==> src/rtl/min_weight_solution_sink_pkg.sv <==
// Shared aoc package: state types and width helpers used by the stream blocks.
package aoc_pkg;

  typedef enum logic [0:0] {
    STATE__RECEIVE = 1'b0,
    STATE__REPORT  = 1'b1
  } state_t;

  // Bits needed to hold a popcount of n bits (0..n inclusive).
  function automatic int weight_width(input int n);
    return $clog2(n + 1);
  endfunction

endpackage

==> src/rtl/min_weight_solution_sink_if.sv <==
// AXI-stream style handshake bundle carrying solution frames.
interface axi_stream_if #(
  parameter int DATA_WIDTH = 8
);
  logic                  tvalid;
  logic                  tready;
  logic [DATA_WIDTH-1:0] tdata;
  logic                  tlast;

  modport master (output tvalid, output tdata, output tlast, input tready);
  modport slave  (input tvalid, input tdata, input tlast, output tready);
endinterface

==> src/rtl/min_weight_solution_sink_popcount.sv <==
// Combinational popcount over the n MSB-aligned bits of a MAX_N-bit vector.
module popcount
  import aoc_pkg::*;
#(
  parameter int MAX_N = 8
) (
  input  logic [MAX_N-1:0]               bits,
  input  logic [weight_width(MAX_N)-1:0] n,
  output logic [weight_width(MAX_N)-1:0] count
);
  localparam int CW = weight_width(MAX_N);

  always_comb begin
    count = '0;
    for (int unsigned i = 0; i < MAX_N; i++) begin
      count = count + CW'(bits[MAX_N-1-i] && (i < 32'(n)));
    end
  end
endmodule

==> src/rtl/min_weight_solution_sink.sv <==
// Tracks the minimum solution popcount per frame, reports it with a
// valid/ready handshake, and accumulates accepted minima across frames.
module min_weight_solution_sink
  import aoc_pkg::*;
#(
  parameter int DATA_WIDTH = 8,
  parameter int WEIGHT_W   = weight_width(DATA_WIDTH),
  parameter int SUM_W      = 16,
  parameter int BEATS_W    = 16
) (
  input  logic                clk,
  input  logic                rst,
  axi_stream_if.slave         solution_stream,
  input  logic                clear,
  output logic [WEIGHT_W-1:0] min_weight,
  output logic [BEATS_W-1:0]  frame_beats,
  output logic                min_valid,
  input  logic                min_ready,
  output logic [SUM_W-1:0]    total_sum,
  output logic [BEATS_W-1:0]  frame_count
);
  localparam int PCW = weight_width(DATA_WIDTH);

  state_t state, state_next;

  logic [PCW-1:0]      pc_count;
  logic [WEIGHT_W-1:0] weight;
  logic [WEIGHT_W-1:0] running_min, min_next;
  logic [BEATS_W-1:0]  beat_cnt, cnt_next;
  logic                first;
  logic                accept, take;
  logic [SUM_W-1:0]    sum_base, sum_next;
  logic [SUM_W:0]      sum_ext;
  logic [BEATS_W-1:0]  count_base, count_next;

  popcount #(.MAX_N(DATA_WIDTH)) u_popcount (
    .bits  (solution_stream.tdata),
    .n     (PCW'(DATA_WIDTH)),
    .count (pc_count)
  );

  assign weight = WEIGHT_W'(pc_count);
  assign accept = solution_stream.tvalid && solution_stream.tready;
  assign take   = min_valid && min_ready;

  always_ff @(posedge clk) begin
    if (rst) state <= STATE__RECEIVE;
    else     state <= state_next;
  end

  always_comb begin
    state_next = state;
    case (state)
      STATE__RECEIVE: if (accept && solution_stream.tlast) state_next = STATE__REPORT;
      STATE__REPORT:  if (min_ready) state_next = STATE__RECEIVE;
      default:        state_next = STATE__RECEIVE;
    endcase
  end

  always_comb begin
    solution_stream.tready = (state == STATE__RECEIVE);
    min_valid              = (state == STATE__REPORT);
  end

  always_comb begin
    min_next = first ? weight : ((weight < running_min) ? weight : running_min);
    if (first)               cnt_next = BEATS_W'(1);
    else if (beat_cnt == '1) cnt_next = beat_cnt;
    else                     cnt_next = beat_cnt + 1'b1;
  end

  always_ff @(posedge clk) begin
    if (rst) begin
      running_min <= '0;
      beat_cnt    <= '0;
      first       <= 1'b1;
      min_weight  <= '0;
      frame_beats <= '0;
    end else if (accept) begin
      running_min <= min_next;
      beat_cnt    <= cnt_next;
      first       <= solution_stream.tlast;
      if (solution_stream.tlast) begin
        min_weight  <= min_next;
        frame_beats <= cnt_next;
      end
    end
  end

  // clear zeroes the base first, so a coincident acceptance lands on zero.
  always_comb begin
    sum_base   = clear ? '0 : total_sum;
    sum_ext    = {1'b0, sum_base} + (SUM_W+1)'(min_weight);
    sum_next   = sum_ext[SUM_W] ? '1 : sum_ext[SUM_W-1:0];
    count_base = clear ? '0 : frame_count;
    count_next = (count_base == '1) ? count_base : count_base + 1'b1;
  end

  always_ff @(posedge clk) begin
    if (rst) begin
      total_sum   <= '0;
      frame_count <= '0;
    end else if (take) begin
      total_sum   <= sum_next;
      frame_count <= count_next;
    end else if (clear) begin
      total_sum   <= '0;
      frame_count <= '0;
    end
  end
endmodule

==> src/flat_wrapper.sv <==
// flat-port wrapper written by rule: the top's interface ports become plain ports
module min_weight_solution_sink_flat import aoc_pkg::*;
#(
  parameter int DATA_WIDTH = 8,
  parameter int WEIGHT_W   = weight_width(DATA_WIDTH),
  parameter int SUM_W      = 16,
  parameter int BEATS_W    = 16
)
  (clk, rst, clear, min_weight, frame_beats, min_valid, min_ready, total_sum, frame_count, solution_stream_tvalid, solution_stream_tdata, solution_stream_tlast, solution_stream_tready);
  axi_stream_if #(.DATA_WIDTH(DATA_WIDTH)) solution_stream_i ();
  input  logic clk;
  input  logic rst;
  input  logic clear;
  output logic [WEIGHT_W-1:0] min_weight;
  output logic [BEATS_W-1:0] frame_beats;
  output logic min_valid;
  input  logic min_ready;
  output logic [SUM_W-1:0] total_sum;
  output logic [BEATS_W-1:0] frame_count;
  input wire logic [$bits(solution_stream_i.tvalid)-1:0] solution_stream_tvalid;
  input wire logic [$bits(solution_stream_i.tdata)-1:0] solution_stream_tdata;
  input wire logic [$bits(solution_stream_i.tlast)-1:0] solution_stream_tlast;
  output wire logic [$bits(solution_stream_i.tready)-1:0] solution_stream_tready;
  assign solution_stream_i.tvalid = solution_stream_tvalid;
  assign solution_stream_i.tdata = solution_stream_tdata;
  assign solution_stream_i.tlast = solution_stream_tlast;
  assign solution_stream_tready = solution_stream_i.tready;
  min_weight_solution_sink #(.DATA_WIDTH(DATA_WIDTH), .WEIGHT_W(WEIGHT_W), .SUM_W(SUM_W), .BEATS_W(BEATS_W)) u_core (.clk(clk), .rst(rst), .solution_stream(solution_stream_i), .clear(clear), .min_weight(min_weight), .frame_beats(frame_beats), .min_valid(min_valid), .min_ready(min_ready), .total_sum(total_sum), .frame_count(frame_count));
endmodule
==> config.mk <==
export PLATFORM = ihp-sg13g2
export DESIGN_NAME = min_weight_solution_sink_flat
export DESIGN_NICKNAME = d
export VERILOG_FILES = /design/src/rtl/min_weight_solution_sink_pkg.sv /design/src/rtl/min_weight_solution_sink_if.sv /design/src/rtl/min_weight_solution_sink_popcount.sv /design/src/rtl/min_weight_solution_sink.sv /design/src/flat_wrapper.sv
export SDC_FILE = /design/constraint.sdc
export NUM_CORES = 1
export LEC_CHECK = 0
export ABC_AREA = 1
export BUFFER_PORTS_ARGS = -buffer_cell sg13g2_buf_2
export CORE_AREA = 18 18 181 184
export CTS_CLUSTER_SIZE = 6
export DETAILED_ROUTE_END_ITERATION = 16
export DIE_AREA = 0 0 199 202
export PLACE_DENSITY = 0.56
export RECOVER_POWER = 100
export SLEW_MARGIN = 15
export SYNTH_ARGS = -nofsm -noshare
export SYNTH_HDL_FRONTEND = slang
export SYNTH_HIERARCHICAL = 1
export SYNTH_SLANG_ARGS = --single-unit
==> constraint.sdc <==
create_clock -name clk -period 2.14 [get_ports clk]
set_input_delay 0.321 -clock clk [delete_from_list [all_inputs] [get_ports clk]]
set_output_delay 0.321 -clock clk [all_outputs]
set_load 0.05 [all_outputs]
# --- Yosys cells after proc, flatten, opt, wreduce, memory -nomap -nowiden ---
# Cells that the tools add are included.
totals:
  reg_bits: 74
  inputBits: 14
  output_inout_bits: 54
  wordCells: 39
op_classes:
  n_addsub: 10
  order_cmp: 1
  n_eq_ne: 2
  n_mux: 13
  bitwise: 1
  reduce_logical: 4
ops:
  columns: ["op", "count"]
  rows:
  - ["16-bit 2-to-1 mux", 8]
  - ["16-bit by 1-bit adder with 16-bit output (second input constant)", 2]
  - ["16-bit equality test (second input constant)", 2]
  - ["16-bit by 4-bit adder with 17-bit output", 1]
  - ["4-bit by 1-bit adder with 4-bit output", 4]
  - ["4-bit 2-to-1 mux", 2]
  - ["3-bit by 1-bit adder with 4-bit output", 1]
  - ["4-bit < comparator", 1]
  - ["2-bit by 1-bit adder with 3-bit output", 1]
  - ["1-bit logical AND", 3]
  - ["1-bit by 1-bit adder with 2-bit output", 1]
  - ["1-bit 2-to-1 mux", 2]
  - ["1-bit one-hot mux with 2 select lines", 1]
  - ["2-bit AND reduction", 1]
  - ["1-bit inverter", 1]

# --- Logic depth before layout (Yosys ltp) ---
# Gate-level depths: netlist of the first run.
logic_depth:
  ltp_word: 10
  ltp_mapped: 27

# --- By module ---
# The synthesis of the first run kept the hierarchy.
modules_own_cells:
  columns: ["module", "instances", "cells_each", "area_each_um2", "seq_area_each_um2"]
  rows:
  - ["min_weight_solution_sink", 1, 475, 7284.7, 3625.2]
  - ["popcount", 1, 68, 575.2, 0.0]

# --- Worst setup path after synthesis of the first run ---
# No wires, ideal clock.
synth_path:
  path_kind: "input to register"
  startpoint: "in solution_stream_tdata[5]"
  endpoint: "reg u_core.running_min[0]"
  setup_ps: 127
  t_arrival_ps: 1837
  required_time_ps: 2013
  slack_ps: 176
  path_stages: 24
  path_cell_list: "inv_1 > a21oi_1 > nand2_2 > nand2_1 > nand2_1 > nand3_1 > nand3_1 > nand2_1 > nand2_1 > nand3_1 > nand2_2 > nor2b_2 > nand2_2 > nand2_1 > nand2_1 > inv_1 > a22oi_1 > o21ai_1 > o21ai_1 > o21ai_1 > buf_1 > nand2_1 > o21ai_1 > a21oi_1"
synth_between:
  elab_chain_cells: 9
synth_lines:
  columns: ["element", "line", "rtl"]
  rows:
  - ["from (decl)", "flat_wrapper.sv:21", "input wire logic [$bits(solution_stream_i.tdata)-1:0] solution_stream_tdata;"]
  - ["2-bit by 1-bit adder with 3-bit output", "min_weight_solution_sink_popcount.sv:16", "count = count + CW'(bits[MAX_N-1-i] && (i < 32'(n)));"]
  - ["3-bit by 1-bit adder with 4-bit output", "min_weight_solution_sink_popcount.sv:16", null]
  - ["4-bit by 1-bit adder with 4-bit output (4 in series)", "min_weight_solution_sink_popcount.sv:16", null]
  - ["via u_core.pc_count[2]", "min_weight_solution_sink.sv:26", "logic [PCW-1:0] pc_count;"]
  - ["4-bit < comparator", "min_weight_solution_sink.sv:66", "min_next = first ? weight : ((weight < running_min) ? weight : running_min);"]
  - ["4-bit 2-to-1 mux (2 in series)", "min_weight_solution_sink.sv:66", null]
  - ["to (signal assigned)", "min_weight_solution_sink.sv:80", "running_min <= min_next;"]
  - ["to (decl)", "min_weight_solution_sink.sv:28", "logic [WEIGHT_W-1:0] running_min, min_next;"]
# The timed path passes the listed nets, and every way through them passes these cells.
# A chain may end at the register's enable or synchronous reset.

# --- Worst setup path after layout of the first run ---
layout_path:
  startpoint: "in solution_stream_tdata[7]"
  endpoint: "reg u_core.running_min[1]"
layout_between:
  elab_chain_cells: 10
layout_lines:
  columns: ["element", "line"]
  rows:
  - ["1-bit by 1-bit adder with 2-bit output", "min_weight_solution_sink_popcount.sv:16"]
  - ["2-bit by 1-bit adder with 3-bit output", "min_weight_solution_sink_popcount.sv:16"]
  - ["3-bit by 1-bit adder with 4-bit output", "min_weight_solution_sink_popcount.sv:16"]
  - ["4-bit by 1-bit adder with 4-bit output (4 in series)", "min_weight_solution_sink_popcount.sv:16"]
  - ["via u_core.pc_count[2]", "min_weight_solution_sink.sv:26"]
  - ["4-bit < comparator", "min_weight_solution_sink.sv:66"]
  - ["4-bit 2-to-1 mux (2 in series)", "min_weight_solution_sink.sv:66"]
# The timed path passes the listed nets, and every way through them passes these cells.

==> results.md, run 1 <==
- R2r setup slk: approximately 0.25 ns
- Top cells by count, synth: nand2_1 (89), dfrbpq_1 (74), a21oi_1 (71)
- Clk buf depth: 2
- Power Dens Cells: 395 mW/mm^2
- DR iter-0 viols: 142
- Vias per cell: between 5 and 6
- Netlist Area Pre-Place: 0.00786 mm^2
- CTS Hold Bufs: 0
- Clk root buf: buf_8
- Clk sink count: 74
- RR Startpoint: u_core/min_valid
- Final WS setup: 0.144 ns
- Hold Crit Start: min_ready
- Worst-case reg-to-reg path depth: 14
- Wire length on Metal2: 7980 um
- Seq cells post-synth: 74
- Tapcell Cnt: 0
- Synth area leaders: dfrbpq_1 (46%), nand2_1 (8.2%), a21oi_1 (8.2%)
- Die Y: a little over 200 um
- Tmin final: 2.00 ns
- Number of synthesis warnings: 5
- Vias in the first global route: 3,915
- Part of the cycle the worst path needs: 93.3%
- Buffers & Inverters on Critical Path: 5
- # fillers: between 1,500 and 2,000
- Arr. time, crit path: 2.16 ns
- Drt total wl: 14,700 um
- Internal: 3.17 mW
- Worst Hold End: u_core/min_valid
- Status: finished, violations left
- Overall Global Routing Usage: 5.07%
- Hold Crit Class: in -> reg
- Die width: 199 um
- Avg Cell Area, Syn: 14.5 um^2
- Failing checks: max-fanout violations
- Metal4 WL: 109 um
- Fin Hold WS: 0.248 ns
- FMAX: 0.501 GHz
- Data required time at the worst endpoint: 2.31 ns
- Final clock skew: 0.0104 ns
- Metal3 routed WL: approximately 6600 um
- Fin. Hold Viols: 0
- Max-Cap Viols: 0
- Top-count cell post-synth: nand2_1
- Max-slew violations: 0
- Hold path cells: 3
- Sequential Power Share: 50.4%
- Share of the synthesized area in the top cell type: 46.1%
- Antenna Cells: 0
- CP endpoint kind: register
- Synth Flop Type: dfrbpq_1
- Max incr delay on CP: between 0.15 and 0.2 ns
- Register area share after synthesis: 46.1%
- I/O pins: 68
- Crit path max fanout: 6
- Latest clock arrival within the worst-skew pair: 0.30 ns
- RSZ-0062 raised after global routing: yes
- Placer congestion estimate: 0.473
- Headroom to the max-slew limit: 81.6%
- Worst setup SP type: input port
- Pre-CTS setup slack: -0.0741 ns
- Gr ovfl total: 0
- TritonCTS buffer count: 17
- Share of cells above drive strength 1: 13.2%
- Delay-heaviest family, CP: simple AND/OR/NAND/NOR gates
- Netlist cell types: 36
- Final nets: 750
- Die ar.: about 0.04 mm^2
- Placed Cells: 714
- Power Total: 3.91 mW
- Largest net degree at the start of global routing: 17
- Worst Tran Pin Value: 0.462 ns
- Starting Density: between 20 and 30%
- Post-Layout Cell Count: 740
- Cell count after synthesis: 543
- Htree depth: 4
- Clock share of power: just over 40%
- DRC: 0
- Wire per inst: between 15 and 20 um
- Max-fanout violation count: 1
- Core area: 0.0264 mm^2
- Setup-failing EPs final: 0
- Static Leak: ~1100 nW
- DR pass1 iterations: 5
- Kind of critical path: in -> reg
- Antenna-violating nets left: 0
- CTS tree: built
- Switching share of total power: 18.9%
- Post-DP HPWL: 11,600 um
- Comb pwr share: about 8.3%
- Design area: roughly 0.0099 mm^2
- Placed Area: 0.00916 mm^2
- CP max stage cell: xnor2_1
- Synthesis-to-layout area growth: 25.8%
- Worst path cell trace: buf_2, inv_2, a21oi_2, nand2_2, buf_1, nand3_1, nand3_1, nand3_1, nand3_1, a21oi_2, xnor2_1, nand2_2, nand2_2, nand2_2, inv_2, a22oi_1, o21ai_1, o21ai_1, o21ai_1, buf_2, nand2_1, o21ai_1, a21oi_1
- CTS clk-pin slew, worst paths: roughly 0.030 ns
- Num rows: 43
- PortBufs: 67
- Via count: between 3,000 and 4,000
- First-pass GRT wire length: 23,900 um
- Critical R2R Capture: u_core/frame_count[14]
- VDD IR max: 0.00430 V
- Net switching power figure: 737 uW
- Initial antenna violation count: 0
- Leading area contributor after synthesis: dfrbpq_1
## registers in the layout (all words and copies together), names as in the netlist
signal              cells
u_core/beat_cnt        16
u_core/first            1
u_core/frame_beats     16
u_core/frame_count     16
u_core/min_valid        1
u_core/min_weight       4
u_core/running_min      4
u_core/total_sum       16
## area by class of cell
type / instances / area (um^2) / share of cell area [%]
Clock buffer: 17 / 749 / 7.58
Tie cell: 85 / 617 / 6.24
Multi-Input combinational cell: 388 / 3690 / 37.3
Sequential cell: 74 / 3630 / 36.7
Timing Repair Buffer: 115 / 862 / 8.72
Clock inverter: 6 / 32.7 / 0.330
Inverter: 55 / 312 / 3.16
## cell usage in the layout (no fill, tap or decap), types with 4 or more instances in the layout
cell type	Yosys	routed
nand2_1	89	83
nand3_1	23	23
buf_16	1	16
tiehi	1	78
nor3_1	5	5
tielo	1	7
xnor2_1	24	24
nor3_2	4	4
nand2b_1	7	7
xor2_1	4	4
buf_2	3	15
nand2_2	30	36
dfrbpq_1	74	74
nor2b_1	8	8
a21oi_1	71	67
inv_2	3	4
inv_1	50	56
o21ai_1	55	55
buf_1	18	100
a21oi_2	11	15
nor2_1	31	33
## worst register-to-register path: cells and delay by family, from the launching register on
family                 cells  stage delay [ns]
AND/OR/NAND/NOR            9             1.10
XOR/XNOR                   1             0.14
buffers and inverters      3             0.27
flip-flops                 1             0.20
AO/OA/AOI/OAI              1             0.06
## kinds of logic after synthesis
kind of cell / Yosys count / synth area share, %
other: 2 / 0.185
DFF: 74 / 46.1
buffers and inverters: 79 / 7.09
AOI/OAI and AO/OA: 143 / 17.5
and+or+nand+nor: 217 / 24.0
xor gates and xnor gates: 28 / 5.17
## power groups by stage
stage / sequential (mW) / combinational, mW / clock (mW)
3_5_place_dp: 1.99 / 0.316 / 0
2_1_floorplan: 2.02 / 0.198 / 0
4_1_cts: 1.97 / 0.317 / 1.65
6_report: 1.97 / 0.323 / 1.61
5_1_grt: 1.97 / 0.365 / 1.71
3_3_place_gp: 1.98 / 0.308 / 0
## metal layers
metal	global-route usage, %	vias up
Metal1	-	2135
Metal2	12.1	1701
Metal3	8.45	21
Metal4	0.0430	2
Metal5	0	-
## through the flow
step / setup TNS [ns] / util, %
floorplan: 0 / -
global placement: 0 / 34.6
detailed placement: -0.394 / 34.6
CTS: 0 / 37.6
global route: -0.280 / 37.4
finish: 0 / 37.4
## how the worst max path moves through the flow
stage,cells after the start,start,slack [ns],endpoint
after floorplan,24,solution_stream_tdata[5],0.18,u_core/running_min[0]
after global placement,24,solution_stream_tdata[5],0.06,u_core/running_min[1]
after detailed placement,25,solution_stream_tdata[5],-0.07,u_core/running_min[2]
after CTS,25,solution_stream_tdata[5],0.24,u_core/running_min[1]
after global routing,21,solution_stream_tdata[7],-0.06,u_core/running_min[2]
final,23,solution_stream_tdata[7],0.14,u_core/running_min[1]
## repair_timing
item | in CTS | in global routing
setup buffers | 0 | 3
setup endpoints to repair | 0 | 6
gates resized for setup | 0 | 13
Note: power is estimated with default switching activity, not from simulation.
==> run 2, diff against run 1 <==
Settings changed: ABC_AREA 1 to not set, CORE_AREA 18 18 181 184 to 18 18 187 190, DIE_AREA 0 0 199 202 to 0 0 205 208.
==> results.md, run 2 <==
- Status: finished, violations left
- Failing checks: max-fanout violations
- Post-cts repair resize count: 0 (unchanged)
- Setup TNS: 0 ns (unchanged)
- Share of cells above drive strength 1: 4.92% (-8.3 points)
- Drt total wl: 16,600 um (+13%)
- Post-Layout Cell Count: 752 (+1.6%)
- Share of the synthesized area in the top cell type: 43.1% (-3.0 points)
- Area taken by multi-input logic gates: 0.00422 mm^2 (+14%)
- Final WS setup: 0.267 ns (+0.123 ns)
- Critical R2R Capture: u_core/total_sum[8]
- Final clock skew: 0.00655 ns (-0.00388 ns)
- Synth area leaders: dfrbpq_1 (43%), a21oi_1 (6.6%), o21ai_1 (5.2%)
- Register area: 0.00363 mm^2 (unchanged)
- DR pass1 iterations: 4 (-1)
- Fin Hold WS: 0.182 ns (-0.0657 ns)
- Die Y: 208 um (+3.0%)
- Htree depth: 4 (unchanged)
- I/O pins: 68 (unchanged)
- CTS Hold Bufs: 0 (unchanged)
- Post-DP HPWL: 13,000 um (+12%)
- PortBufs: 67 (unchanged)
- Hold Crit Class: in -> reg
- Setup-failing EPs final: 0 (unchanged)
- Num rows: 45 (+4.7%)
- Power Dens Cells: 368 mW/mm^2 (-6.8%)
- VDD IR max: 0.00700 V (+63%)
- Synth Flop Type: dfrbpq_1
- CTS clk-pin slew, worst paths: 0.03 ns (about the same)
- Design area: 0.0102 mm^2 (+3.7%)
- Worst-case reg-to-reg path depth: 5 (-9)
- Top cells by count, synth: dfrbpq_1 (74), a21oi_1 (61), nand2_1 (51)
- RR Startpoint: u_core/total_sum[5]
- Antenna-violating nets left: 0 (unchanged)
- Placer congestion estimate: 0.496 (+4.8%)
- Vias in the first global route: 4,379 (+12%)
- Via count: 4,122 (+6.8%)
- Avg Cell Area, Syn: 14.7 um^2 (+1.9%)
- Initial antenna violation count: 0 (unchanged)
- Latest clock arrival within the worst-skew pair: 0.30 ns (about the same)
- Netlist Area Pre-Place: 0.00841 mm^2 (+6.9%)
- Critical Path Sink: u_core/min_weight[1]
- Static Leak: 1170 nW (+9.3%)
- Worst setup SP type: input port
- Largest net degree at the start of global routing: 17 (unchanged)
- # fillers: 1,941 (+12%)
- Most common cell after layout, fill and taps aside: buf_1
- Clk buf depth: 2 (unchanged)
- TritonCTS buffer count: 17 (unchanged)
- Most frequent cells in the layout: buf_1 (91), tiehi (75), dfrbpq_1 (74)
- Antenna Cells: 0 (unchanged)
- Worst Tran Pin Value: 0.394 ns (-0.0678 ns)
- Cell count after synthesis: 570 (+5.0%)
- Clk root buf: buf_8
- Vias per cell: 5.48 (+5.1%)
- Arr. time, crit path: 2.05 ns (-0.11 ns)
- DRC: 0 (unchanged)
- Starting Density: 29.3% (-0.39 points)
- Max-Cap Viols: 0 (unchanged)
- FMAX: 0.534 GHz (+6.6%)
- Tapcell Cnt: 0 (unchanged)
- Setup Fix Bufs, Post-CTS: 0 (unchanged)
- Placed Cells: 729 (+2.1%)
- Power Total: 3.77 mW (-3.4%)
- Fin. Hold Viols: 0 (unchanged)
- First-pass GRT wire length: 26,700 um (+12%)
- Wire per inst: 22.0 um (+11%)
- Tmin final: 1.87 ns (-0.123 ns)
- Clk sink count: 74 (unchanged)
- Crit path launch: solution_stream_tdata[2]
- Crit path max fanout: 7 (+1)
- Number of synthesis warnings: 5 (unchanged)
- Synthesis-to-layout area growth: 21.9%
- Max-slew violations: 0 (unchanged)
- RSZ-0062 raised after global routing: no
- Headroom to the max-slew limit: 84.3% (+2.7 points)
- R2r setup slk: 0.54 ns (+0.29 ns)
- Final nets: 762 (+1.6%)
- Placed Area: 0.00959 mm^2 (+4.7%)
- Die ar.: 0.0426 mm^2 (+6.1%)
- Top-count cell post-synth: dfrbpq_1
- Die width: 205 um (+3.0%)
- Part of the cycle the worst path needs: 87.5% (-5.8 points)
- Max-fanout violation count: 1 (unchanged)
- Seq cells post-synth: 74 (unchanged)
- Netlist cell types: 39 (+8.3%)
- Data required time at the worst endpoint: 2.32 ns (about the same)
- Kind of critical path: in -> reg
- Gr ovfl total: 0 (unchanged)
- Pre-CTS setup slack: -0.00813 ns (+0.0660 ns)
- Leading area contributor after synthesis: dfrbpq_1
- Core Util, Final: 35.8% (-1.6 points)
- Overall Global Routing Usage: 5.47% (+0.41 points)
- DR iter-0 viols: 178 (+25%)
- CP endpoint kind: register
- Register area share after synthesis: 43.1% (-3.0 points)
- CTS tree: built
- Core area: 0.0287 mm^2 (+8.4%)
==> run 2: worst min path at each step <==
stage	from	endpoint	slack (ns)	cells past startpoint
floorplan	u_core/running_min[2]	u_core/running_min[2]	0.29	2
global placement	u_core/frame_beats[13]	u_core/frame_beats[13]	0.27	2
detailed placement	u_core/frame_beats[13]	u_core/frame_beats[13]	0.28	2
CTS	rst	u_core/total_sum[12]	0.16	2
global route	rst	u_core/total_sum[12]	0.17	2
finish	rst	u_core/total_sum[12]	0.18	2
==> run 2: power breakdown <==
part	switching, mW	internal, mW
sequential	0.0163	1.90
combinational	0.155	0.0954
clock	0.482	1.13
total	0.654	3.12
==> run 2: worst max-delay path: stages <==
cell and delay (ns):
buf_2 0.08, and2_1 0.09, a21oi_2 0.09, and2_1 0.13
xor2_1 0.12, xor2_1 0.11, nor3_1 0.16, xnor2_1 0.12
a21o_1 0.13, a22oi_1 0.09, a221oi_1 0.19, buf_2 0.15
mux2_1 0.17, nor2_1 0.06, nor2_1 0.04
==> run 2: layer usage <==
layer,vias to the layer above,track usage (%),wire (um)
Metal4,0,0,83
Metal5,-,0,0
Metal3,19,9.47,7900
Metal2,1804,12.8,8600
Metal1,2299,-,-
==> run 2: cell type report <==
| cell class | instances | area share [%] |
|---|---|---|
| Multi-Input combinational cell | 428 | 41.2 |
| Sequential cell | 74 | 35.4 |
| Clock inverter | 6 | 0.319 |
| Tie cell | 96 | 6.80 |
| Timing Repair Buffer | 104 | 7.59 |
| Clock buffer | 17 | 7.31 |
| Inverter | 27 | 1.43 |
==> run 2: cells by family (layout without fill, tap and decap cells) <==
kind of cell,Yosys count,in the layout,share of synthesized area [%]
buffers and inverters,66,154,6.24
AO/OA/AOI/OAI,156,156,19.1
XOR/XNOR,28,28,4.84
multiplexers,7,7,1.53
flip-flops,74,74,43.1
AND/OR/NAND/NOR,237,237,25.0
other,2,96,0.173
